This run uses the ASAP7 PDK with modified .lib files. The gates' delay, capacitance and power values were changed, so the results differ from those of the original ASAP7. The other PDK files (.lef, .gds, wire RC) are unchanged.

**src/rtl/conv_window_fetch.sv**
```systemverilog
// conv_window_fetch: streams 3x3 convolution windows out of a tile held in SRAM.
// For every output position (row-major, stride 1, no padding) it issues nine SRAM
// reads, taps in row-major order, and presents the returned words on a
// valid/ready stream. A 2-entry FIFO absorbs the one-cycle SRAM read latency.
// Reads are throttled on FIFO space, so a stalled consumer never loses a word.
//
// Ports:
//   CLK, RST                - clock and synchronous active-high reset
//   Start, Tile_W, Tile_H   - frame start pulse and tile size (latched on Start)
//   SRAM_CSn/WEn/Addr/Q     - read-only SRAM port, data returns one cycle later
//   Win_Data/Tap/Last       - current window tap word, tap index, last-tap flag
//   Win_Valid, Win_Ready    - stream handshake
//   Busy, Frame_Done        - frame in progress, one-cycle end-of-frame pulse
module conv_window_fetch #(
  parameter int unsigned ADDR_W = 12,
  parameter int unsigned DATA_W = 32
) (
  input  logic              CLK,
  input  logic              RST,
  input  logic              Start,
  input  logic [6:0]        Tile_W,
  input  logic [6:0]        Tile_H,
  output logic              SRAM_CSn,
  output logic [3:0]        SRAM_WEn,
  output logic [ADDR_W-1:0] SRAM_Addr,
  input  logic [DATA_W-1:0] SRAM_Q,
  output logic [DATA_W-1:0] Win_Data,
  output logic [3:0]        Win_Tap,
  output logic              Win_Last,
  output logic              Win_Valid,
  input  logic              Win_Ready,
  output logic              Busy,
  output logic              Frame_Done
);

  // FIFO entry layout: {frame_end, tap[3:0], data}
  localparam int unsigned EntW = DATA_W + 5;

  typedef enum logic [1:0] {StIdle, StRun, StDrain, StDone} state_e;

  state_e            state_q, state_d;
  logic [6:0]        tile_w_q, tile_w_d;
  logic [6:0]        tile_h_q, tile_h_d;
  logic [6:0]        row_q, row_d;
  logic [6:0]        col_q, col_d;
  logic [1:0]        ky_q, ky_d;
  logic [1:0]        kx_q, kx_d;
  logic              rd_pend_q, rd_pend_d;
  logic [3:0]        rd_tap_q, rd_tap_d;
  logic              rd_end_q, rd_end_d;
  logic [1:0]        fifo_cnt_q, fifo_cnt_d;
  logic [EntW-1:0]   ent0_q, ent0_d;
  logic [EntW-1:0]   ent1_q, ent1_d;

  logic              pop;
  logic              push;
  logic [1:0]        slots_used;
  logic              issue;
  logic [6:0]        row_sum;
  logic [ADDR_W-1:0] rd_addr;
  logic [3:0]        tap_idx;
  logic              last_tap;
  logic              last_col;
  logic              last_row;
  logic              last_read;
  logic [EntW-1:0]   new_ent;

  always_comb begin
    pop        = (fifo_cnt_q != 2'd0) && Win_Ready;
    push       = rd_pend_q;
    // The entry leaving this cycle counts as free, otherwise steady-state
    // streaming would stall every other cycle.
    slots_used = fifo_cnt_q - {1'b0, pop} + {1'b0, rd_pend_q};
    issue      = (state_q == StRun) && !RST && (slots_used < 2'd2);
    row_sum    = row_q + {5'd0, ky_q};
    rd_addr    = ADDR_W'(row_sum) * ADDR_W'(tile_w_q) + ADDR_W'(col_q) + ADDR_W'(kx_q);
    tap_idx    = 4'(ky_q) * 4'd3 + 4'(kx_q);
    last_tap   = (ky_q == 2'd2) && (kx_q == 2'd2);
    last_col   = (col_q == tile_w_q - 7'd3);
    last_row   = (row_q == tile_h_q - 7'd3);
    last_read  = last_tap && last_col && last_row;
    new_ent    = {rd_end_q, rd_tap_q, SRAM_Q};
  end

  always_comb begin
    state_d    = state_q;
    tile_w_d   = tile_w_q;
    tile_h_d   = tile_h_q;
    row_d      = row_q;
    col_d      = col_q;
    ky_d       = ky_q;
    kx_d       = kx_q;
    rd_pend_d  = issue;
    rd_tap_d   = tap_idx;
    rd_end_d   = issue && last_read;
    fifo_cnt_d = fifo_cnt_q;
    ent0_d     = ent0_q;
    ent1_d     = ent1_q;

    // Read-order counters: kx innermost, then ky, then column, then row.
    if (issue) begin
      if (kx_q == 2'd2) begin
        kx_d = 2'd0;
        if (ky_q == 2'd2) begin
          ky_d = 2'd0;
          if (last_col) begin
            col_d = 7'd0;
            row_d = row_q + 7'd1;
          end else begin
            col_d = col_q + 7'd1;
          end
        end else begin
          ky_d = ky_q + 2'd1;
        end
      end else begin
        kx_d = kx_q + 2'd1;
      end
    end

    unique case (state_q)
      StIdle: begin
        if (Start) begin
          tile_w_d = Tile_W;
          tile_h_d = Tile_H;
          row_d    = 7'd0;
          col_d    = 7'd0;
          ky_d     = 2'd0;
          kx_d     = 2'd0;
          state_d  = ((Tile_W < 7'd3) || (Tile_H < 7'd3)) ? StDone : StRun;
        end
      end
      StRun: begin
        if (issue && last_read) state_d = StDrain;
      end
      StDrain: begin
        if (pop && ent0_q[EntW-1]) state_d = StDone;
      end
      StDone: state_d = StIdle;
      default: state_d = StIdle;
    endcase

    // Head entry is always ent0; ent1 only holds a second word.
    case ({push, pop})
      2'b10: begin
        if (fifo_cnt_q == 2'd0) ent0_d = new_ent;
        else                    ent1_d = new_ent;
        fifo_cnt_d = fifo_cnt_q + 2'd1;
      end
      2'b01: begin
        ent0_d     = ent1_q;
        fifo_cnt_d = fifo_cnt_q - 2'd1;
      end
      2'b11: begin
        if (fifo_cnt_q == 2'd1) begin
          ent0_d = new_ent;
        end else begin
          ent0_d = ent1_q;
          ent1_d = new_ent;
        end
      end
      default: ;
    endcase
  end

  always_ff @(posedge CLK) begin
    if (RST) begin
      state_q    <= StIdle;
      tile_w_q   <= 7'd0;
      tile_h_q   <= 7'd0;
      row_q      <= 7'd0;
      col_q      <= 7'd0;
      ky_q       <= 2'd0;
      kx_q       <= 2'd0;
      rd_pend_q  <= 1'b0;
      rd_tap_q   <= 4'd0;
      rd_end_q   <= 1'b0;
      fifo_cnt_q <= 2'd0;
      ent0_q     <= '0;
      ent1_q     <= '0;
    end else begin
      state_q    <= state_d;
      tile_w_q   <= tile_w_d;
      tile_h_q   <= tile_h_d;
      row_q      <= row_d;
      col_q      <= col_d;
      ky_q       <= ky_d;
      kx_q       <= kx_d;
      rd_pend_q  <= rd_pend_d;
      rd_tap_q   <= rd_tap_d;
      rd_end_q   <= rd_end_d;
      fifo_cnt_q <= fifo_cnt_d;
      ent0_q     <= ent0_d;
      ent1_q     <= ent1_d;
    end
  end

  assign SRAM_CSn   = ~issue;
  assign SRAM_WEn   = 4'b1111;
  assign SRAM_Addr  = issue ? rd_addr : '0;
  assign Win_Valid  = (fifo_cnt_q != 2'd0);
  assign Win_Data   = ent0_q[DATA_W-1:0];
  assign Win_Tap    = ent0_q[DATA_W+3:DATA_W];
  assign Win_Last   = Win_Valid && (Win_Tap == 4'd8);
  assign Busy       = (state_q != StIdle);
  assign Frame_Done = (state_q == StDone);

endmodule

```
**config.mk**
```make
export PLATFORM = asap7
export DESIGN_NAME = conv_window_fetch
export DESIGN_NICKNAME = d
export VERILOG_FILES = /design/src/rtl/conv_window_fetch.sv
export SDC_FILE = /design/constraint.sdc
export NUM_CORES = 1
export LEC_CHECK = 0
export BC_NLDM_LIB_FILES = /design/modified/asap7sc7p5t_AO_RVT_FF_nldm_211120.lib /design/modified/asap7sc7p5t_INVBUF_RVT_FF_nldm_220122.lib /design/modified/asap7sc7p5t_OA_RVT_FF_nldm_211120.lib /design/modified/asap7sc7p5t_SIMPLE_RVT_FF_nldm_211120.lib /design/modified/asap7sc7p5t_SEQ_RVT_FF_nldm_220123.lib
export BUFFER_PORTS_ARGS = -buffer_cell BUFx2_ASAP7_75t_R
export CAP_MARGIN = 30
export CORE_UTILIZATION = 45
export CORNER = BC
export CTS_BUF_LIST = BUFx8_ASAP7_75t_R
export DETAILED_ROUTE_END_ITERATION = 8
export HOLD_SLACK_MARGIN = 3.0
export PLACE_DENSITY_LB_ADDON = 0.25
export SETUP_SLACK_MARGIN = 15.0
export SLEW_MARGIN = 20
export SYNTH_ARGS = -nofsm -noshare
export SYNTH_HDL_FRONTEND = slang
export SYNTH_SLANG_ARGS = --single-unit
```
**constraint.sdc**
```tcl
# times in ps, capacitances in fF
create_clock -name CLK -period 820 [get_ports CLK]
set_input_delay 164 -clock CLK [delete_from_list [all_inputs] [get_ports CLK]]
set_output_delay 164 -clock CLK [all_outputs]
set_load 1 [all_outputs]
```
**asap7_excerpts/config.mk**
```make
# Some lines of asap7/config.mk
# A value set with ?= is a default, which the design's own settings replace.
export DONT_USE_CELLS          = *x1p*_ASAP7* *xp*_ASAP7*
export DONT_USE_CELLS          += SDF* ICG*
export PLACE_DENSITY ?= 0.60
export MIN_ROUTING_LAYER       ?= M2
export MIN_CLK_ROUTING_LAYER   ?= M4
export MAX_ROUTING_LAYER       ?= M7
```
**asap7_excerpts/tech.lef**
```lef
# Some lines of asap7/lef/asap7_tech_1x_201209.lef
LAYER M1
  TYPE ROUTING ;
  DIRECTION VERTICAL ;
  PITCH 0.036 ;
  WIDTH 0.018 ;
END M1
LAYER M2
  TYPE ROUTING ;
  DIRECTION HORIZONTAL ;
  WIDTH 0.018 ;
  PITCH 0.045 0.036 ;
END M2
LAYER M3
  TYPE ROUTING ;
  DIRECTION VERTICAL ;
  PITCH 0.036 ;
  WIDTH 0.018 ;
END M3
LAYER M4
  TYPE ROUTING ;
  DIRECTION HORIZONTAL ;
  PITCH 0.048 ;
  WIDTH 0.024 ;
END M4
LAYER M5
  TYPE ROUTING ;
  DIRECTION VERTICAL ;
  PITCH 0.048 ;
  WIDTH 0.024 ;
END M5
LAYER M6
  TYPE ROUTING ;
  DIRECTION HORIZONTAL ;
  PITCH 0.064 ;
  WIDTH 0.032 ;
END M6
LAYER M7
  TYPE ROUTING ;
  DIRECTION VERTICAL ;
  PITCH 0.064 ;
  WIDTH 0.032 ;
  TYPE ROUTING ;
  DIRECTION VERTICAL ;
END M7
# Some lines of asap7/lef/asap7sc7p5t_28_R_1x_220121a.lef
SITE asap7sc7p5t
  CLASS CORE ;
  SIZE 0.054 BY 0.270 ;
END asap7sc7p5t
```
**asap7_excerpts/setRC.tcl**
```tcl
# Some lines of asap7/setRC.tcl
# kohm/um and fF/um, for estimates until the routed wires are extracted.
set_layer_rc -layer M2 -resistance 4.62311E-02 -capacitance 1.84542E-01
set_layer_rc -layer M3 -resistance 3.63251E-02 -capacitance 1.53955E-01
set_layer_rc -layer M4 -resistance 2.03083E-02 -capacitance 1.89434E-01
set_layer_rc -layer M5 -resistance 1.93005E-02 -capacitance 1.71593E-01
set_layer_rc -layer M6 -resistance 1.18619E-02 -capacitance 1.76146E-01
set_layer_rc -layer M7 -resistance 1.25311E-02 -capacitance 1.47030E-01
set_wire_rc -signal -resistance 3.23151E-02 -capacitance 1.73323E-01
set_wire_rc -clock -resistance 5.13971E-02 -capacitance 1.44549E-01
```
**asap7_excerpts/modified/cells.lib**
```liberty
/* modified .lib (not the original values) */
/* An excerpt, not the whole library; the values are the modified ones that the flow read. Cells:
   for some kinds of gate, the type with the most instances after synthesis (run 1). Some cells of
   the worst setup path after synthesis (run 1) are included. Some of that path's arcs have their
   delay table, with only the index points near the path's slews and loads. Of an arc's conditions,
   only those that set its delay on the path are kept. Further tables are examples, with their first
   few index points only. Units and nominal conditions, the same in each file, are given once.
   Everything else is left out. */
/* /design/modified/asap7sc7p5t_AO_RVT_FF_nldm_211120.lib (modified) */
library (asap7sc7p5t_AO_RVT_FF_nldm_211120) {
  delay_model : table_lookup;
  capacitive_load_unit (1,ff);
  leakage_power_unit : "1pW";
  time_unit : "1ps";
  voltage_unit : "1V";
  input_threshold_pct_fall : 50;
  input_threshold_pct_rise : 50;
  nom_voltage : 0.77;
  output_threshold_pct_fall : 50;
  output_threshold_pct_rise : 50;
  slew_lower_threshold_pct_fall : 10;
  slew_lower_threshold_pct_rise : 10;
  slew_upper_threshold_pct_fall : 90;
  slew_upper_threshold_pct_rise : 90;
  lu_table_template (delay_template_7x7_x1) {
    variable_1 : input_net_transition;
    variable_2 : total_output_net_capacitance;
  }
  cell (AO21x1_ASAP7_75t_R) {
    area : 0.08748;
    leakage_power () {
      value : 171.412;
    }
    pin (Y) {
      direction : output;
      function : "(A1 * A2) + (B)";
      timing () {
        related_pin : "A2";
        timing_sense : positive_unate;
        timing_type : combinational;
        cell_fall (delay_template_7x7_x1) {
          index_1 ("10, 20");
          index_2 ("0.72, 1.44, 2.88");
          values ( \
            "17.4269, 19.9568, 24.3586", \
            "20.4644, 23.0297, 27.469" \
          );
        }
      }
    }
    pin (A1) {
      direction : input;
      capacitance : 0.520807;
      rise_capacitance : 0.520807;
      fall_capacitance : 0.513741;
    }
    pin (A2) {
      direction : input;
      capacitance : 0.532705;
      rise_capacitance : 0.532705;
      fall_capacitance : 0.532561;
    }
    pin (B) {
      direction : input;
      capacitance : 0.532949;
      rise_capacitance : 0.526527;
      fall_capacitance : 0.532949;
    }
  }
}
/* /design/modified/asap7sc7p5t_INVBUF_RVT_FF_nldm_220122.lib (modified) */
library (asap7sc7p5t_INVBUF_RVT_FF_nldm_211120) {
  lu_table_template (delay_template_7x7_x1) {
    variable_1 : input_net_transition;
    variable_2 : total_output_net_capacitance;
  }
  cell (BUFx2_ASAP7_75t_R) {
    area : 0.0729;
    leakage_power () {
      value : 171.348;
    }
    pin (Y) {
      direction : output;
      function : "A";
      timing () {
        related_pin : "A";
        timing_sense : positive_unate;
        timing_type : combinational;
        cell_fall (delay_template_7x7_x1) {
          index_1 ("10, 20, 40");
          index_2 ("2.88, 5.76, 11.52, 23.04");
          values ( \
            "16.3828, 19.9797, 26.5726, 39.3726", \
            "19.3604, 22.9599, 29.5127, 42.3056", \
            "24.0001, 27.7223, 34.3612, 47.1704" \
          );
        }
      }
    }
    pin (A) {
      direction : input;
      capacitance : 0.582812;
      rise_capacitance : 0.582812;
      fall_capacitance : 0.582473;
    }
  }
  cell (INVx1_ASAP7_75t_R) {
    area : 0.04374;
    leakage_power () {
      value : 58.0568;
    }
    pin (Y) {
      direction : output;
      function : "!A";
      timing () {
        related_pin : "A";
        timing_sense : negative_unate;
        timing_type : combinational;
        cell_rise (delay_template_7x7_x1) {
          index_1 ("10, 20, 40");
          index_2 ("1.44, 2.88, 5.76");
          values ( \
            "8.50924, 12.2106, 19.5822", \
            "11.208, 15.5921, 22.9676", \
            "14.9246, 20.7975, 29.6903" \
          );
        }
      }
    }
    pin (A) {
      direction : input;
      capacitance : 0.690553;
      rise_capacitance : 0.690515;
      fall_capacitance : 0.690553;
    }
  }
}
/* /design/modified/asap7sc7p5t_OA_RVT_FF_nldm_211120.lib (modified) */
library (asap7sc7p5t_OA_RVT_FF_nldm_211120) {
  lu_table_template (delay_template_7x7_x1) {
    variable_1 : input_net_transition;
    variable_2 : total_output_net_capacitance;
  }
  power_lut_template (power_template_7x7_x1) {
    variable_1 : input_transition_time;
    variable_2 : total_output_net_capacitance;
  }
  cell (OA211x2_ASAP7_75t_R) {
    area : 0.11664;
    leakage_power () {
      value : 210.95;
    }
    pin (Y) {
      direction : output;
      function : "(A1 * B * C) + (A2 * B * C)";
      internal_power () {
        related_pin : "C";
        when : "(!A1 * A2 * B)";
        rise_power (power_template_7x7_x1) {
          index_1 ("5, 10");
          index_2 ("1.44, 2.88");
          values ( \
            "0.251546, 0.258122", \
            "0.249213, 0.255566" \
          );
        }
      }
    }
    pin (A1) {
      direction : input;
      capacitance : 0.692692;
      rise_capacitance : 0.686898;
      fall_capacitance : 0.692692;
    }
    pin (A2) {
      direction : input;
      capacitance : 0.730136;
      rise_capacitance : 0.729686;
      fall_capacitance : 0.730136;
    }
    pin (B) {
      direction : input;
      capacitance : 0.559382;
      rise_capacitance : 0.559382;
      fall_capacitance : 0.550772;
    }
    pin (C) {
      direction : input;
      capacitance : 0.572494;
      rise_capacitance : 0.572494;
      fall_capacitance : 0.562102;
    }
  }
  cell (OAI22x1_ASAP7_75t_R) {
    area : 0.1458;
    pin (Y) {
      direction : output;
      function : "(!A1 * !A2) + (!B1 * !B2)";
      timing () {
        related_pin : "B1";
        timing_sense : negative_unate;
        timing_type : combinational;
        when : "(A1 * A2 * !B2)";
        cell_rise (delay_template_7x7_x1) {
          index_1 ("5, 10");
          index_2 ("0.72, 1.44");
          values ( \
            "6.44623, 7.77329", \
            "7.28034, 8.61457" \
          );
        }
      }
    }
    pin (A1) {
      direction : input;
      capacitance : 1.53298;
      rise_capacitance : 1.51205;
      fall_capacitance : 1.53298;
    }
    pin (A2) {
      direction : input;
      capacitance : 1.70904;
      rise_capacitance : 1.70904;
      fall_capacitance : 1.70781;
    }
    pin (B1) {
      direction : input;
      capacitance : 1.41362;
      rise_capacitance : 1.41185;
      fall_capacitance : 1.41362;
    }
    pin (B2) {
      direction : input;
      capacitance : 1.59905;
      rise_capacitance : 1.59905;
      fall_capacitance : 1.578;
    }
  }
}
/* /design/modified/asap7sc7p5t_SIMPLE_RVT_FF_nldm_211120.lib (modified) */
library (asap7sc7p5t_SIMPLE_RVT_FF_nldm_250407) {
  lu_table_template (delay_template_7x7) {
    variable_1 : input_net_transition;
    variable_2 : total_output_net_capacitance;
  }
  power_lut_template (power_template_7x7) {
    variable_1 : input_transition_time;
    variable_2 : total_output_net_capacitance;
  }
  cell (AND2x2_ASAP7_75t_R) {
    area : 0.08748;
    cell_leakage_power : 244.01;
    leakage_power () {
      value : 244.01;
    }
    pin (Y) {
      direction : output;
      function : "(A * B)";
      timing () {
        related_pin : "B";
        timing_sense : positive_unate;
        timing_type : combinational;
        cell_fall (delay_template_7x7) {
          index_1 ("5, 10, 20");
          index_2 ("1.44, 2.88, 5.76");
          values ( \
            "12.2579, 14.2319, 17.5938", \
            "13.7029, 15.6771, 19.0421", \
            "16.5172, 18.478, 21.8578" \
          );
        }
      }
    }
    pin (A) {
      direction : input;
      capacitance : 0.735185;
      rise_capacitance : 0.735185;
      fall_capacitance : 0.720507;
    }
    pin (B) {
      direction : input;
      capacitance : 0.750114;
      rise_capacitance : 0.748981;
      fall_capacitance : 0.750114;
    }
  }
  cell (FAx1_ASAP7_75t_R) {
    area : 0.20412;
    cell_leakage_power : 226.871;
    leakage_power () {
      value : 226.871;
    }
    pin (CON) {
      direction : output;
      function : "(!A * !B) + (!A * !CI) + (!B * !CI)";
      timing () {
        related_pin : "A";
        timing_sense : negative_unate;
        timing_type : combinational;
        when : "(B * !CI)";
        cell_rise (delay_template_7x7) {
          index_1 ("10, 20, 40, 80");
          index_2 ("0.72, 1.44, 2.88");
          values ( \
            "18.1725, 22.6477, 31.4964", \
            "21.0958, 25.5708, 34.4418", \
            "25.5338, 30.6721, 40.0864", \
            "31.9427, 38.0891, 49.1509" \
          );
        }
      }
    }
    pin (SN) {
      direction : output;
      function : "(A * B * !CI) + (A * !B * CI) + (!A * B * CI) + (!A * !B * !CI)";
    }
    pin (A) {
      direction : input;
      capacitance : 2.34977;
      rise_capacitance : 2.34977;
      fall_capacitance : 2.34761;
    }
    pin (B) {
      direction : input;
      capacitance : 2.57828;
      rise_capacitance : 2.57452;
      fall_capacitance : 2.57828;
    }
    pin (CI) {
      direction : input;
      capacitance : 1.89898;
      rise_capacitance : 1.8964;
      fall_capacitance : 1.89898;
    }
  }
  cell (NAND2x1_ASAP7_75t_R) {
    area : 0.08748;
    cell_leakage_power : 109.534;
    leakage_power () {
      value : 109.534;
    }
    pin (Y) {
      direction : output;
      function : "(!A) + (!B)";
      timing () {
        related_pin : "A";
        timing_sense : negative_unate;
        timing_type : combinational;
        cell_rise (delay_template_7x7) {
          index_1 ("5, 10");
          index_2 ("0.72, 1.44");
          values ( \
            "5.89375, 7.41547", \
            "7.13942, 8.67023" \
          );
        }
      }
      internal_power () {
        related_pin : "B";
        rise_power (power_template_7x7) {
          index_1 ("5, 10");
          index_2 ("0.72, 1.44");
          values ( \
            "0.427337, 0.467217", \
            "0.389756, 0.424357" \
          );
        }
      }
    }
    pin (A) {
      direction : input;
      capacitance : 1.25162;
      rise_capacitance : 1.25162;
      fall_capacitance : 1.21256;
    }
    pin (B) {
      direction : input;
      capacitance : 1.25344;
      rise_capacitance : 1.25157;
      fall_capacitance : 1.25344;
    }
  }
  cell (NOR2x1_ASAP7_75t_R) {
    area : 0.08748;
    cell_leakage_power : 67.4332;
    leakage_power () {
      value : 67.4332;
    }
    pin (Y) {
      direction : output;
      function : "(!A * !B)";
      timing () {
        related_pin : "B";
        timing_sense : negative_unate;
        timing_type : combinational;
        cell_fall (delay_template_7x7) {
          index_1 ("20, 40");
          index_2 ("0.72, 1.44, 2.88");
          values ( \
            "10.9248, 14.1689, 19.3568", \
            "13.7841, 18.001, 24.8092" \
          );
        }
      }
    }
    pin (A) {
      direction : input;
      capacitance : 1.34001;
      rise_capacitance : 1.29488;
      fall_capacitance : 1.34001;
    }
    pin (B) {
      direction : input;
      capacitance : 1.35815;
      rise_capacitance : 1.35815;
      fall_capacitance : 1.35574;
    }
  }
  cell (OR2x2_ASAP7_75t_R) {
    area : 0.08748;
    cell_leakage_power : 255.25;
    leakage_power () {
      value : 255.25;
    }
    pin (Y) {
      direction : output;
      function : "(A) + (B)";
    }
    pin (A) {
      direction : input;
      capacitance : 0.694684;
      rise_capacitance : 0.679428;
      fall_capacitance : 0.694684;
    }
    pin (B) {
      direction : input;
      capacitance : 0.692171;
      rise_capacitance : 0.692171;
      fall_capacitance : 0.69148;
    }
  }
  cell (OR4x1_ASAP7_75t_R) {
    area : 0.10206;
    pin (Y) {
      direction : output;
      function : "(A) + (B) + (C) + (D)";
      timing () {
        related_pin : "D";
        timing_sense : positive_unate;
        timing_type : combinational;
        cell_fall (delay_template_7x7) {
          index_1 ("20, 40, 80, 160");
          index_2 ("0.72, 1.44, 2.88, 5.76");
          values ( \
            "33.8899, 37.4078, 43.144, 52.7923", \
            "36.7893, 40.3819, 46.2008, 55.9315", \
            "40.9449, 44.6328, 50.5971, 60.5379", \
            "48.0717, 51.9657, 58.2168, 68.5104" \
          );
        }
      }
    }
    pin (A) {
      direction : input;
      capacitance : 0.794885;
      rise_capacitance : 0.794885;
      fall_capacitance : 0.79301;
    }
    pin (B) {
      direction : input;
      capacitance : 0.74251;
      rise_capacitance : 0.728594;
      fall_capacitance : 0.74251;
    }
    pin (C) {
      direction : input;
      capacitance : 0.740924;
      rise_capacitance : 0.725596;
      fall_capacitance : 0.740924;
    }
    pin (D) {
      direction : input;
      capacitance : 0.762836;
      rise_capacitance : 0.746171;
      fall_capacitance : 0.762836;
    }
  }
  cell (TIEHIx1_ASAP7_75t_R) {
    area : 0.04374;
    cell_leakage_power : 1.13295;
    leakage_power () {
      value : 1.13295;
    }
    pin (H) {
      direction : output;
      function : "1";
    }
  }
  cell (XNOR2x2_ASAP7_75t_R) {
    area : 0.16038;
    cell_leakage_power : 208.393;
    leakage_power () {
      value : 208.393;
    }
    pin (Y) {
      direction : output;
      function : "(A * B) + (!A * !B)";
      timing () {
        related_pin : "A";
        timing_sense : negative_unate;
        timing_type : combinational;
        when : "!B";
        cell_fall (delay_template_7x7) {
          index_1 ("10, 20");
          index_2 ("1.44, 2.88, 5.76");
          values ( \
            "22.2271, 24.4431, 28.095", \
            "24.2807, 26.487, 30.1393" \
          );
        }
      }
    }
    pin (A) {
      direction : input;
      capacitance : 0.963194;
      rise_capacitance : 0.957489;
      fall_capacitance : 0.963194;
    }
    pin (B) {
      direction : input;
      capacitance : 0.902763;
      rise_capacitance : 0.902763;
      fall_capacitance : 0.817213;
    }
  }
}
/* /design/modified/asap7sc7p5t_SEQ_RVT_FF_nldm_220123.lib (modified) */
library (asap7sc7p5t_SEQ_RVT_FF_nldm_220123) {
  lu_table_template (delay_template_7x7) {
    variable_1 : input_net_transition;
    variable_2 : total_output_net_capacitance;
  }
  power_lut_template (passive_power_template_7x1) {
    variable_1 : input_transition_time;
  }
  cell (DFFHQNx1_ASAP7_75t_R) {
    area : 0.2916;
    leakage_power () {
      value : 308.931;
    }
    pin (QN) {
      direction : output;
      function : "IQN";
      timing () {
        related_pin : "CLK";
        timing_sense : non_unate;
        timing_type : rising_edge;
        cell_fall (delay_template_7x7) {
          index_1 ("5, 10");
          index_2 ("0.72, 1.44");
          values ( \
            "35.4431, 39.3679", \
            "37.1206, 41.0488" \
          );
        }
      }
    }
    pin (CLK) {
      direction : input;
      capacitance : 0.595091;
      rise_capacitance : 0.589892;
      fall_capacitance : 0.595091;
      internal_power () {
        when : "(!D * !QN)";
        fall_power (passive_power_template_7x1) {
          index_1 ("5, 10, 20");
          values ( \
            "0.854027, 0.847134, 0.840998" \
          );
        }
      }
    }
    pin (D) {
      direction : input;
      capacitance : 0.708339;
      rise_capacitance : 0.708339;
      fall_capacitance : 0.705952;
    }
    ff (IQN,IQNN) {
      clocked_on : "CLK";
      next_state : "!D";
    }
  }
}
```
The following results are with the modified .lib, not the original.
-- The excerpt's cells in the synthesized netlist (run 1)
- cells by type (library cell ; number ; area of all instances (um^2)):
    DFFHQNx1 ; 116 ; 33.826
    NAND2x1 ; 109 ; 9.535
    BUFx2 ; 101 ; 7.363
    OA211x2 ; 94 ; 10.964
    INVx1 ; 91 ; 3.980
    NOR2x1 ; 87 ; 7.611
    XNOR2x2 ; 42 ; 6.736
    AND2x2 ; 34 ; 2.974
    FAx1 ; 30 ; 6.124
    OR2x2 ; 20 ; 1.750
    AO21x1 ; 12 ; 1.050
    OR4x1 ; 10 ; 1.021
    OAI22x1 ; 3 ; 0.437
    TIEHIx1 ; 1 ; 0.044
    other types (21) ; 170 ; 18.925
    total ; 920 ; 112.339

-- Cell delays on the worst setup path before layout (run 1)
Ideal clock, no wire load.
- path kind: register to output
- launch clock arrival: 0.0 ps
- arcs (library cell ; arc ; edges ; slew at the input (ps) ; fanout ; output load (fF) ; arc delay (ps) ; output arrival (ps)):
    DFFHQNx1 ; CLK -> QN ; rise -> fall ; 0.0 ; 1 ; 0.58 ; 33.0 ; 33.0
    BUFx2 ; A -> Y ; fall -> fall ; 13.2 ; 7 ; 6.82 ; 22.2 ; 55.2
    INVx1 ; A -> Y ; fall -> rise ; 18.9 ; 4 ; 5.53 ; 22.0 ; 77.2
    FAx1 ; B -> CON ; rise -> fall ; 34.5 ; 5 ; 4.70 ; 44.0 ; 121.2
    OR4x1 ; D -> Y ; fall -> fall ; 64.4 ; 2 ; 2.17 ; 46.0 ; 167.1
    XNOR2x2 ; B -> Y ; fall -> rise ; 22.0 ; 7 ; 8.18 ; 29.5 ; 196.7
    NOR2x1 ; B -> Y ; rise -> fall ; 24.4 ; 1 ; 2.35 ; 18.5 ; 215.2
    FAx1 ; A -> CON ; fall -> rise ; 25.8 ; 1 ; 0.69 ; 22.2 ; 237.3
    FAx1 ; CON -> SN ; rise -> fall ; 32.8 ; 1 ; 0.69 ; 14.9 ; 252.3
    INVx1 ; A -> Y ; fall -> rise ; 25.7 ; 1 ; 1.90 ; 13.8 ; 266.1
    FAx1 ; CI -> SN ; rise -> rise ; 17.1 ; 1 ; 2.57 ; 60.7 ; 326.8
    FAx1 ; B -> SN ; rise -> fall ; 66.2 ; 1 ; 2.58 ; 79.3 ; 406.1
    FAx1 ; B -> SN ; fall -> fall ; 55.8 ; 6 ; 4.78 ; 108.6 ; 514.7
    MAJx2 ; A -> Y ; fall -> fall ; 87.7 ; 1 ; 1.24 ; 42.7 ; 557.4
    MAJx2 ; C -> Y ; fall -> fall ; 12.9 ; 4 ; 3.56 ; 29.6 ; 587.0
    AO21x1 ; A2 -> Y ; fall -> fall ; 18.7 ; 1 ; 0.81 ; 20.4 ; 607.4
    OA21x2 ; B -> Y ; fall -> fall ; 11.1 ; 1 ; 1.41 ; 10.3 ; 617.6
    OAI22x1 ; B1 -> Y ; fall -> rise ; 6.7 ; 1 ; 0.96 ; 7.2 ; 624.8
    XNOR2x2 ; A -> Y ; rise -> fall ; 17.9 ; 1 ; 0.75 ; 22.8 ; 647.6
    AND2x2 ; B -> Y ; fall -> fall ; 5.9 ; 1 ; 1.00 ; 11.9 ; 659.5
- data arrival time: 659.5 ps
- required time: 656.0 ps
- path slack: -3.5 ps

The following results are with the modified .lib, not the original.
==> run summary, run 1 <==
- complete, no violations — run status
- 98.0% — fraction of the cycle the final worst path needs
- 6.70 — number of vias per cell after detailed routing
- 7.44% — overall global routing resource usage
- 47.3% — share of cells above drive strength 1
- DFFHQNx1, OA211x2, NAND2x1, NOR2x1, BUFx2 — synth top area cells
- 2 — CP bufs+invs
- 1.74 um — mean routed wirelength per cell
- 0 — antenna diode count
- 4 — number of optimization iterations in the first detailed-route pass
- 920 — number of instances in the synthesized netlist
- 17.8 um — width of the chip
- output pin — Critical Path Sink Type
- 12.2% — post-synthesis to final-layout area growth
- 48 ps — Skew-Pair Late Insertion Delay
- 126 um2 — post-route cell area
- 4990 mW/mm2 — pwr/cell area
- 1240 MHz — f_max
- DFFHQNx1, NAND2x1, BUFx2 — commonest cells after routing, fill and taps aside
- 862 um — M2 wire length
- 0 — max-slew violation total from the final report
- 0.527 — final weighted congestion of routability-driven global placement
- 0 — number of buffers added to fix hold violations after cts
- 0 ps — setup total negative slack
- adder cells — Top Family by Delay on Critical Path
- 163 — DRC marker count from the first detailed-route iteration
- 43.3% — max-slew headroom at the worst pin
- 2 — worst-case clock buffer depth
- DFFHQNx1 — most common library cell in the layout ignoring fill and taps
- flop to flop — worst min path class
- 9 — maximum fanout encountered on the critical timing path
- 0 — total global routing overflow
- 107 — boundary pin count
- 902 um — length of routed M3 wiring
- 640 ps — endpoint arrival time on the critical path
- 1380 um — half-perimeter wire length after detailed placement
- 116 um — Detail Route M4 WL
- 117 um2 — placement-stage cell area
- 0 — residual DRC count
- NOR2x1, FAx1, BUFx3, OR4x1, FAx1, XOR2x2, FAx1, OR2x2, FAx1, FAx1, MAJx2, MAJx2, AO21x1, OA21x2, OAI22x1, XNOR2x2, AND2x2, BUFx3 — ordered list of cells on the worst path
- 1.88 mV — maximum vdd drop
- 7,438 — vias after detailed routing
- 1 — Yosys warnings
- 30.1% — share of synthesized area occupied by flip-flops and latches
- flop to output pin — Setup CP Type
- 45.5% — effective utilization at floorplan
- 0 — reported max-cap violation count
- flop — Worst setup SP type
- 1930 um — Total Routed Length
- 247 um2 — area of the core
- 102 — count of buffers from port buffering
- DFFHQNx1 — library cell occupying the most area in the post-synthesis netlist
- FAx1 — most prevalent standard cell on the critical path
- 112 um2 — summed instance area of the synthesized netlist
- 0 — final count of negative-setup-slack endpoints
- 12 ps — clock slew at reported path FFs
- 30.1% — fraction of post-synthesis cell area in the top cell type by area
- built — TritonCTS clock tree
- 0 — number of endpoints with negative hold slack in the final report
- 6.01 ps — largest clock skew in the final design
- 116 — flops & latches, synth
- 317 um2 — die outline area
- 75 — pin count of the biggest net entering global routing
- 6,852 — vias in the first global route
- 58 — # rows
- 1,290 — Fillers
- BUFx8 — CTS Root Cell
- 0.122 um2 — syn_area_per_cell
- 17 — number of buffers inserted during clock tree synthesis
- 35 — post-synthesis cell type count
- 181 ps — actual transition at the worst max-transition pin
- 59 ps — delay contributed by the slowest stage of the critical path
- FAx1 — slowest stage cell, crit path
- 0 — residual antenna-violating net count after detailed routing
- 0.169 uW — cell leakage power
- 17.8 um — Chip Height
- 3210 um — wire length of the first global-routing pass
- 116 — CTS Sinks
- true — RSZ-0062 raised after global routing
- 1,061 — count of nets after finishing
- 804 ps — fin crit period
- 656 ps — worst endpoint required time
- 4 — H-tree levels
[path summary, 6_finish.rpt]
path	start	to	slack (ps)	depth (start not counted)
worst max-delay path	row_q[0]	SRAM_Addr[10]	16	18
worst min-delay path	rd_tap_q[0]	ent1_q[32]	47	2
worst max register to register	push	row_q[3]	503	7
worst min register to register	rd_tap_q[0]	ent1_q[32]	47	2
[cell type report]
type | instances | area [um2] | share of cell area, %
sequential | 116 | 33.8 | 26.8
tap | 116 | 3.38 | 2.68
clock inverter | 15 | 3.00 | 2.38
timing repair buffer | 145 | 11.6 | 9.21
clock buffer | 17 | 2.97 | 2.36
multi-input combinational | 605 | 67.0 | 53.2
inverter | 92 | 4.07 | 3.23
tie | 4 | 0.175 | 0.139
[layer usage]
metal | global-route usage (%) | share of wire, %
M5 | 1.78 | 2.6
M7 | 0 | 0
M3 | 13.7 | 47
M4 | 2.27 | 6.0
M2 | 18.7 | 45
M6 | 0 | 0
[Yosys cell counts]
| master | number |
|---|---|
| NOR3x1 | 1 |
| OA21x2 | 58 |
| OR5x1 | 2 |
| XOR2x2 | 22 |
| AND3x1 | 25 |
| FAx1 | 30 |
| MAJx2 | 10 |
| AND2x2 | 34 |
| AO32x1 | 2 |
| AO22x1 | 1 |
| AOI21x1 | 9 |
| AO221x1 | 1 |
| TIEHIx1 | 1 |
| NAND2x1 | 109 |
| NOR2x1 | 87 |
| AO21x1 | 12 |
| OR2x2 | 20 |
| INVx2 | 1 |
| AND2x4 | 1 |
| OA211x2 | 94 |
| AND5x1 | 4 |
| BUFx4f | 1 |
| AND4x1 | 3 |
| DFFHQNx1 | 116 |
| OAI22x1 | 3 |
| OR3x2 | 1 |
| XNOR2x2 | 42 |
| INVx1 | 91 |
| OA33x2 | 1 |
| OR4x1 | 10 |
| AOI22x1 | 2 |
| BUFx3 | 4 |
| BUFx2 | 101 |
| OR3x1 | 14 |
| OAI21x1 | 7 |
[where the power goes]
| group | internal (uW) | leakage [uW] | switching (uW) | total (uW) |
|---|---|---|---|---|
| Clock | 126 | 0.00747 | 117 | 244 |
| Combinational | 57.5 | 0.122 | 46.7 | 104 |
| Sequential | 267 | 0.0391 | 14.2 | 281 |
| Total | 451 | 0.169 | 178 | 629 |
[worst register-to-register path: cells and delay by family (launching register included)]
family / cells / stage delay [ps]
simple gates: 5 / 196
flops: 1 / 64
xor+xnor: 1 / 25
compound gates: 1 / 22
[sequential cells by signal, summed over array words and instances (netlist names)]
name and count:
ent0_q 37, ent1_q 37, col_q 7, row_q 7
tile_h_q 7, tile_w_q 7, rd_tap_q 4, fifo_cnt_q 2
kx_q 2, ky_q 2, state_q 2, push 1
rd_end_q 1
[stage by stage]
stage / hold WS [ps] / cells / power [uW] / utilization, % / worst slack, ps
2_1_floorplan: 47.2 / 923 / 381 / - / 15.1
3_3_place_gp: 47.9 / 1051 / 392 / 47.4 / -2.14
6_report: 46.9 / 1110 / 629 / 51.0 / 16.4
3_5_place_dp: 47.9 / 1052 / 393 / 47.5 / -10.6
5_1_grt: 49.6 / 1110 / 645 / 51.0 / -4.75
4_1_cts: 48.0 / 1098 / 632 / 50.5 / -3.45
[cell families (layout without fill, tap and decap cells)]
kind of cell	count (synthesis)	after routing	synth area share, %
flops	116	116	30.1
simple gates	311	311	24.7
buf+inv	198	269	10.6
other cells	1	4	0.0389
fa+ha+maj	40	40	6.62
compound gates	190	190	18.9
xor+xnor	64	64	9.14
[timing repair]
item / in CTS / in global routing
setup buffers: 14 / 12
pin swaps: 18 / 23
gates resized for setup: 7 / 5
endpoints found under the setup margin: 5 / 4
endpoints found under the hold margin: 0 / 0
(Power assumes the default switching activity.)
==> run 2: changes to the inputs <==
Settings changed: ABC_AREA set to 1, CORE_UTILIZATION 45 to 35.
The following results are with the modified .lib, not the original.
==> run 2 against run 1 <==
  * Combinational power grew to 2.7 times the previous value
  * Maximum frequency grew 2.4%
  * Synthesized cell count grew 7.6%
  * Worst hold slack lost 0.67 ps
  * Sequential share of layout area shrank 1.1 points
  * Critical endpoint unchanged
==> run summary, run 2 <==
- 898 um — M2 wire length
- 1,142 — Placed Cells
- 0 — total global routing overflow
- 116 um2 — summed instance area of the synthesized netlist
- 990 — number of instances in the synthesized netlist
- 107 — boundary pin count
- 17 — number of buffers inserted during clock tree synthesis
- 67.5 um2 — multi-input combinational cell area
- 1,129 — count of nets after finishing
- 35.3% — effective utilization at floorplan
- 508 ps — Worst R2R Setup Slack
- DFFHQNx1 — most used flip-flop cell after synthesis
- 29.1% — fraction of post-synthesis cell area in the top cell type by area
- 67 — # rows
- NAND2x1, INVx1, OA21x2 — Post-synth top cells
- output pin — Critical Path Sink Type
- 71 — pin count of the biggest net entering global routing
- ky_q[1] — critical path launch point
- 131 um2 — post-route cell area
- 0 — final count of negative-setup-slack endpoints
- NAND2x1 — most frequent cell after synthesis
- 1010 um — length of routed M3 wiring
- 59.6% — max-slew headroom at the worst pin
- 6.47% — overall global routing resource usage
- 46.2 ps — Hold WS
- 0 — residual antenna-violating net count after detailed routing
- 4 — H-tree levels
- 6550 mW/mm2 — pwr/cell area
- 0 — max-slew violation total from the final report
- 1540 um — half-perimeter wire length after detailed placement
- 0.118 um2 — syn_area_per_cell
- true — RSZ-0062 raised after global routing
- 621 ps — endpoint arrival time on the critical path
- 6 — maximum fanout encountered on the critical timing path
- 1270 MHz — f_max
- 12 — depth of the worst register-to-register path
- 1,691 — Fillers
- 656 ps — worst endpoint required time
- 0 — residual DRC count
- 33.8 um2 — register area
- built — TritonCTS clock tree
- 785 ps — fin crit period
- 0% — proportion of synthesized flip-flops having asynchronous set or reset
- col_q[6] — RR Endpoint
- 116 — flops & latches, synth
- 0 — antenna diode count
- 135 — DRC marker count from the first detailed-route iteration
- 0 — reported max-cap violation count
- 116 — CTS Sinks
- ent0_q (37), ent1_q (37) — largest registers
- 12.7% — post-synthesis to final-layout area growth
- 1.77 um — mean routed wirelength per cell
- 6.30 — number of vias per cell after detailed routing
- 102 — count of buffers from port buffering
- 1 — Yosys warnings
- 409 um2 — die outline area
- 129 ps — actual transition at the worst max-transition pin
- 29.1% — share of synthesized area occupied by flip-flops and latches
- 1,196 — non-filler cells, final
- 4.87 ps — largest clock skew in the final design
- DFFHQNx1, NAND2x1, OA21x2, XOR2x2, INVx1 — synth top area cells
- SRAM_Addr[10] — crit path to
- 0.168 uW — cell leakage power
- 40 — post-synthesis cell type count
- 14 ps — clock slew at reported path FFs
- 329 um2 — area of the core
- 43.6% — share of cells above drive strength 1
- flop to output pin — Setup CP Type
- 2 — worst-case clock buffer depth
- 3450 um — wire length of the first global-routing pass
- flop — Worst setup SP type
- 0.527 — final weighted congestion of routability-driven global placement
- 95.7% — fraction of the cycle the final worst path needs
- 4 — number of optimization iterations in the first detailed-route pass
- 0 — number of endpoints with negative hold slack in the final report
- BUFx8 — CTS Root Cell
- NAND2x1 — most common library cell in the layout ignoring fill and taps
- 2.37 mV — maximum vdd drop
- flop to flop — worst min path class
- 20.2 um — width of the chip
- 47 ps — Skew-Pair Late Insertion Delay
- 122 um2 — placement-stage cell area
- DFFHQNx1 — library cell occupying the most area in the post-synthesis netlist
- 2120 um — Total Routed Length
- 7,533 — vias after detailed routing
- NAND2x1, INVx1, OA21x2 — commonest cells after routing, fill and taps aside
- 7,153 — vias in the first global route
- push — startpoint of the most critical register-to-register path
- 20.2 um — Chip Height
- complete, no violations — run status
- 141 um — Detail Route M4 WL
[run 2: cell count changes in the layout (fill, tap and decap cells not counted), moves of 36 or more]
cell / change
NOR2x1: -65
OA21x2: +71
XNOR2x2: -37
OA211x2: -36
NAND2x1: +87
INVx1: +62
[run 2: worst min path at each step]
stage                            end  cells after the start         from
final                     ent1_q[33]                      2  rd_tap_q[1]
after global routing      ent1_q[33]                      2  rd_tap_q[1]
after floorplan           ent1_q[32]                      2  rd_tap_q[0]
after detailed placement  ent1_q[35]                      2  rd_tap_q[3]
after CTS                 ent1_q[33]                      2  rd_tap_q[1]
after global placement    ent1_q[35]                      2  rd_tap_q[3]
[run 2: power breakdown]
part | internal [uW] | switching, uW | leakage, uW | total, uW
clock | 130 | 126 | 0.00785 | 256
sequential | 307 | 19.1 | 0.0389 | 326
combinational | 152 | 124 | 0.121 | 276
total | 590 | 269 | 0.168 | 859
[run 2: metrics by stage]
stage | power, uW | setup slack [ps] | setup TNS, ps | util (%)
floorplan | 589 | 78.9 | 0 | -
global placement | 612 | -40.3 | -109 | 36.7
detailed placement | 613 | -38.3 | -105 | 37.0
CTS | 865 | 17.6 | 0 | 39.3
global route | 886 | 7.78 | 0 | 39.8
finish | 859 | 35.5 | 0 | 39.8
[run 2: cell type report]
type | instances | share of cell area (%)
Tie cell | 4 | 0.133
Inverter | 167 | 5.84
Timing Repair Buffer | 133 | 8.43
Clock buffer | 17 | 2.27
Sequential cell | 116 | 25.8
Clock inverter | 15 | 3.07
Tap cell | 134 | 2.98
Multi-Input combinational cell | 610 | 51.5
[run 2: cells by family (layout without fill, tap and decap cells)]
logic type      count (synthesis)  after routing  synth area share (%)
buf+inv                       263            332                  13.0
other cells                     1              4                0.0376
fa+ha+maj                      32             32                  5.49
simple gates                  282            282                  22.7
flops                         116            116                  29.1
compound gates                242            242                  22.2
xor+xnor                       54             54                  7.48
[run 2: per-layer routing]
metal / vias to the layer above / global-route usage (%) / part of all wire (%)
M1: 3114 / - / -
M2: 4106 / 14.8 / 42
M3: 250 / 12.8 / 48
M4: 63 / 1.97 / 6.7
M5: 0 / 1.91 / 3.4
M6: 0 / 0 / 0
M7: - / 0 / 0
[run 2: critical path, cell delays in order (launching register included)]
cell	delay, ps
DFFHQNx1	51
INVx2	14
FAx1	32
NOR2x1	22
NAND2x1	16
XOR2x2	30
NAND2x1	7
INVx2	9
FAx1	35
INVx1	16
FAx1	65
FAx1	75
FAx1	59
BUFx3	22
NAND2x2	9
AND2x2	15
NAND2x1	6
INVx1	7
OA21x2	12
AO21x1	21
AO21x1	19
AND3x1	15
BUFx3	12
[run 2: timing repair]
item | in CTS | in global routing
setup buffers | 5 | 16
setup endpoints to repair | 8 | 4
hold endpoints to repair | 0 | 0
pin swaps | 4 | 16
resized for setup | 0 | 7
hold buffers | 0 | 0
==> run 3: changes to the inputs <==
--- a/config.mk
+++ b/config.mk
@@ -14,2 +14,3 @@
 export CTS_BUF_LIST = BUFx8_ASAP7_75t_R
+export CTS_CLUSTER_DIAMETER = 30
 export DETAILED_ROUTE_END_ITERATION = 8
==> constraint.sdc (replaced) <==
# times in ps, capacitances in fF
create_clock -name CLK -period 1005 [get_ports CLK]
set_input_delay 0 -clock CLK [delete_from_list [all_inputs] [get_ports CLK]]
set_output_delay 0 -clock CLK [all_outputs]
set_load 1 [all_outputs]
The following results are with the modified .lib, not the original.
==> run 3 against run 2 <==
  * Final cell count rose by 14%
  * Critical path type unchanged
  * Power is 16% lower
  * Die area is the same
  * Global-route usage rose by 0.38 points
==> run summary, run 3 (synthesis results as in run 2) <==
- 1,300 — count of nets after finishing
- complete, no violations — run status
- built — TritonCTS clock tree
- input port to flop — worst min path class
- BUFx2 — most common library cell in the layout ignoring fill and taps
- 7,984 — vias in the first global route
- output pin — Critical Path Sink Type
- 0.181 uW — cell leakage power
- 698 ps — endpoint arrival time on the critical path
- 0 — total global routing overflow
- 0 — residual DRC count
- 2230 um — Total Routed Length
- 51 — pin count of the biggest net entering global routing
- 80 ps — delay contributed by the slowest stage of the critical path
- 22.5% — post-synthesis to final-layout area growth
- 2 — worst-case clock buffer depth
- 1005 ps — worst endpoint required time
- BUFx2, NAND2x1, INVx1 — commonest cells after routing, fill and taps aside
- 1,367 — non-filler cells, final
- 1.63 um — mean routed wirelength per cell
- 718 uW — Total Power Consumption
- 0 ps — setup total negative slack
- 35.3% — effective utilization at floorplan
- 0 — number of gates resized after cts
- 107 — boundary pin count
- 8,171 — vias after detailed routing
- 0 — antenna diode count
- 0 — final count of negative-setup-slack endpoints
- 0 — number of buffers inserted by post-CTS setup repair
- false — RSZ-0062 raised after global routing
- 692 ps — Worst R2R Setup Slack
- 0 — number of endpoints with negative hold slack in the final report
- 3710 um — wire length of the first global-routing pass
- 5040 mW/mm2 — pwr/cell area
- 13 ps — clock slew at reported path FFs
- 0 — reported max-cap violation count
- 5.98 — number of vias per cell after detailed routing
- 0 — residual antenna-violating net count after detailed routing
- 409 um2 — die outline area
- 1,144 — Placed Cells
- 15.5% — M2 layer usage reported by global route
- 4 — H-tree levels
- 135 — DRC marker count from the first detailed-route iteration
- FAx1 — slowest stage cell, crit path
- M2 — most used routing layer
- 698 ps — fin crit period
- BUFx8 — CTS Root Cell
- 69.5% — fraction of the cycle the final worst path needs
- 116 — CTS Sinks
- ent0_q (37), ent1_q (37) — largest registers
- 46 ps — Skew-Pair Late Insertion Delay
- 191 — number of buffers added to fix hold violations after cts
- 3.34 ps — largest clock skew in the final design
- 67 — # rows
- 9 — maximum fanout encountered on the critical timing path
- 1580 um — half-perimeter wire length after detailed placement
- 61.3% — max-slew headroom at the worst pin
- NOR2x1, FAx1, NOR2x1, NAND2x1, XOR2x2, NAND2x1, INVx1, FAx1, INVx1, FAx1, FAx1, FAx1, INVx1, AO22x1, OAI21x1, OR3x1, INVx1, OA21x2, INVx1, NAND2x1, AOI21x1, BUFx2 — ordered list of cells on the worst path
- 17 — number of buffers inserted during clock tree synthesis
- 20.2 um — Chip Height
- 4 — number of optimization iterations in the first detailed-route pass
- 124 ps — actual transition at the worst max-transition pin
- flop — Worst setup SP type
- 51.1% — share of cells above drive strength 1
- 102 — count of buffers from port buffering
- flop to output pin — Setup CP Type
- 20.2 um — width of the chip
- 0.529 — final weighted congestion of routability-driven global placement
- 2.01% — routing usage on M4
- 1430 MHz — f_max
- 329 um2 — area of the core
- 0 — max-slew violation total from the final report
- 6.85% — overall global routing resource usage
- 1.58 mV — maximum vdd drop
- 14.2% — M3 demand-to-capacity share in global routing
==> run 3: cell types whose count changed in the layout (fill, tap and decap cells not counted), moves of 2 or more <==
cell / change
BUFx3: -25
INVx1: +2
INVx5: +3
INVx3: +2
CKINVDCx8: -2
BUFx2: +193
INVx2: -2
BUFx6f: +2
==> run 3: layer usage <==
| layer | routed length, um | up-vias |
|---|---|---|
| M1 | - | 3456 |
| M2 | 935 | 4419 |
| M3 | 1110 | 238 |
| M4 | 129 | 58 |
| M5 | 58 | 0 |
| M6 | 0 | 0 |
| M7 | 0 | - |
==> run 3: area by class of cell <==
class                   count  area [um2]
well taps                 134        3.91
clock buffers              17        2.97
flip-flops and latches    116        33.8
multi-input cells         610        67.4
fillers                  1699         187
repair buffers            304        23.5
tie cells                   4       0.175
clock inverters            15        3.08
inverters                 167        7.63
==> run 3: stage by stage <==
step / hold WS [ps] / util (%) / area [um2] / setup WS, ps
5_1_grt: 4.07 / 43.3 / 143 / 277
6_report: 3.08 / 43.3 / 143 / 307
3_3_place_gp: 16.2 / 36.7 / 121 / 358
2_1_floorplan: 4.44 / - / 116 / 428
3_5_place_dp: 16.1 / 37.2 / 123 / 353
4_1_cts: 3.15 / 43.3 / 143 / 299
==> run 3: report_power, final <==
group / leakage [uW] / internal (uW) / switching [uW] / total, uW
clock: 0.00748 / 104 / 97.8 / 201
combinational: 0.134 / 143 / 106 / 250
sequential: 0.0389 / 251 / 15.7 / 266
==> run 3: final timing paths <==
path	from	end	depth (start not counted)
max	ky_q[0]	SRAM_Addr[11]	22
min	RST	state_q[1]	5
max reg2reg	push	col_q[6]	12
min reg2reg	rd_tap_q[1]	ent1_q[33]	2
==> run 3: worst max-delay path: cells and delay by family (launching register included) <==
family,cells,cell delay (ps)
simple gates,6,117
compound gates,4,55
fa+ha+maj,5,301
flops,1,67
buf+inv,6,75
xor+xnor,1,33
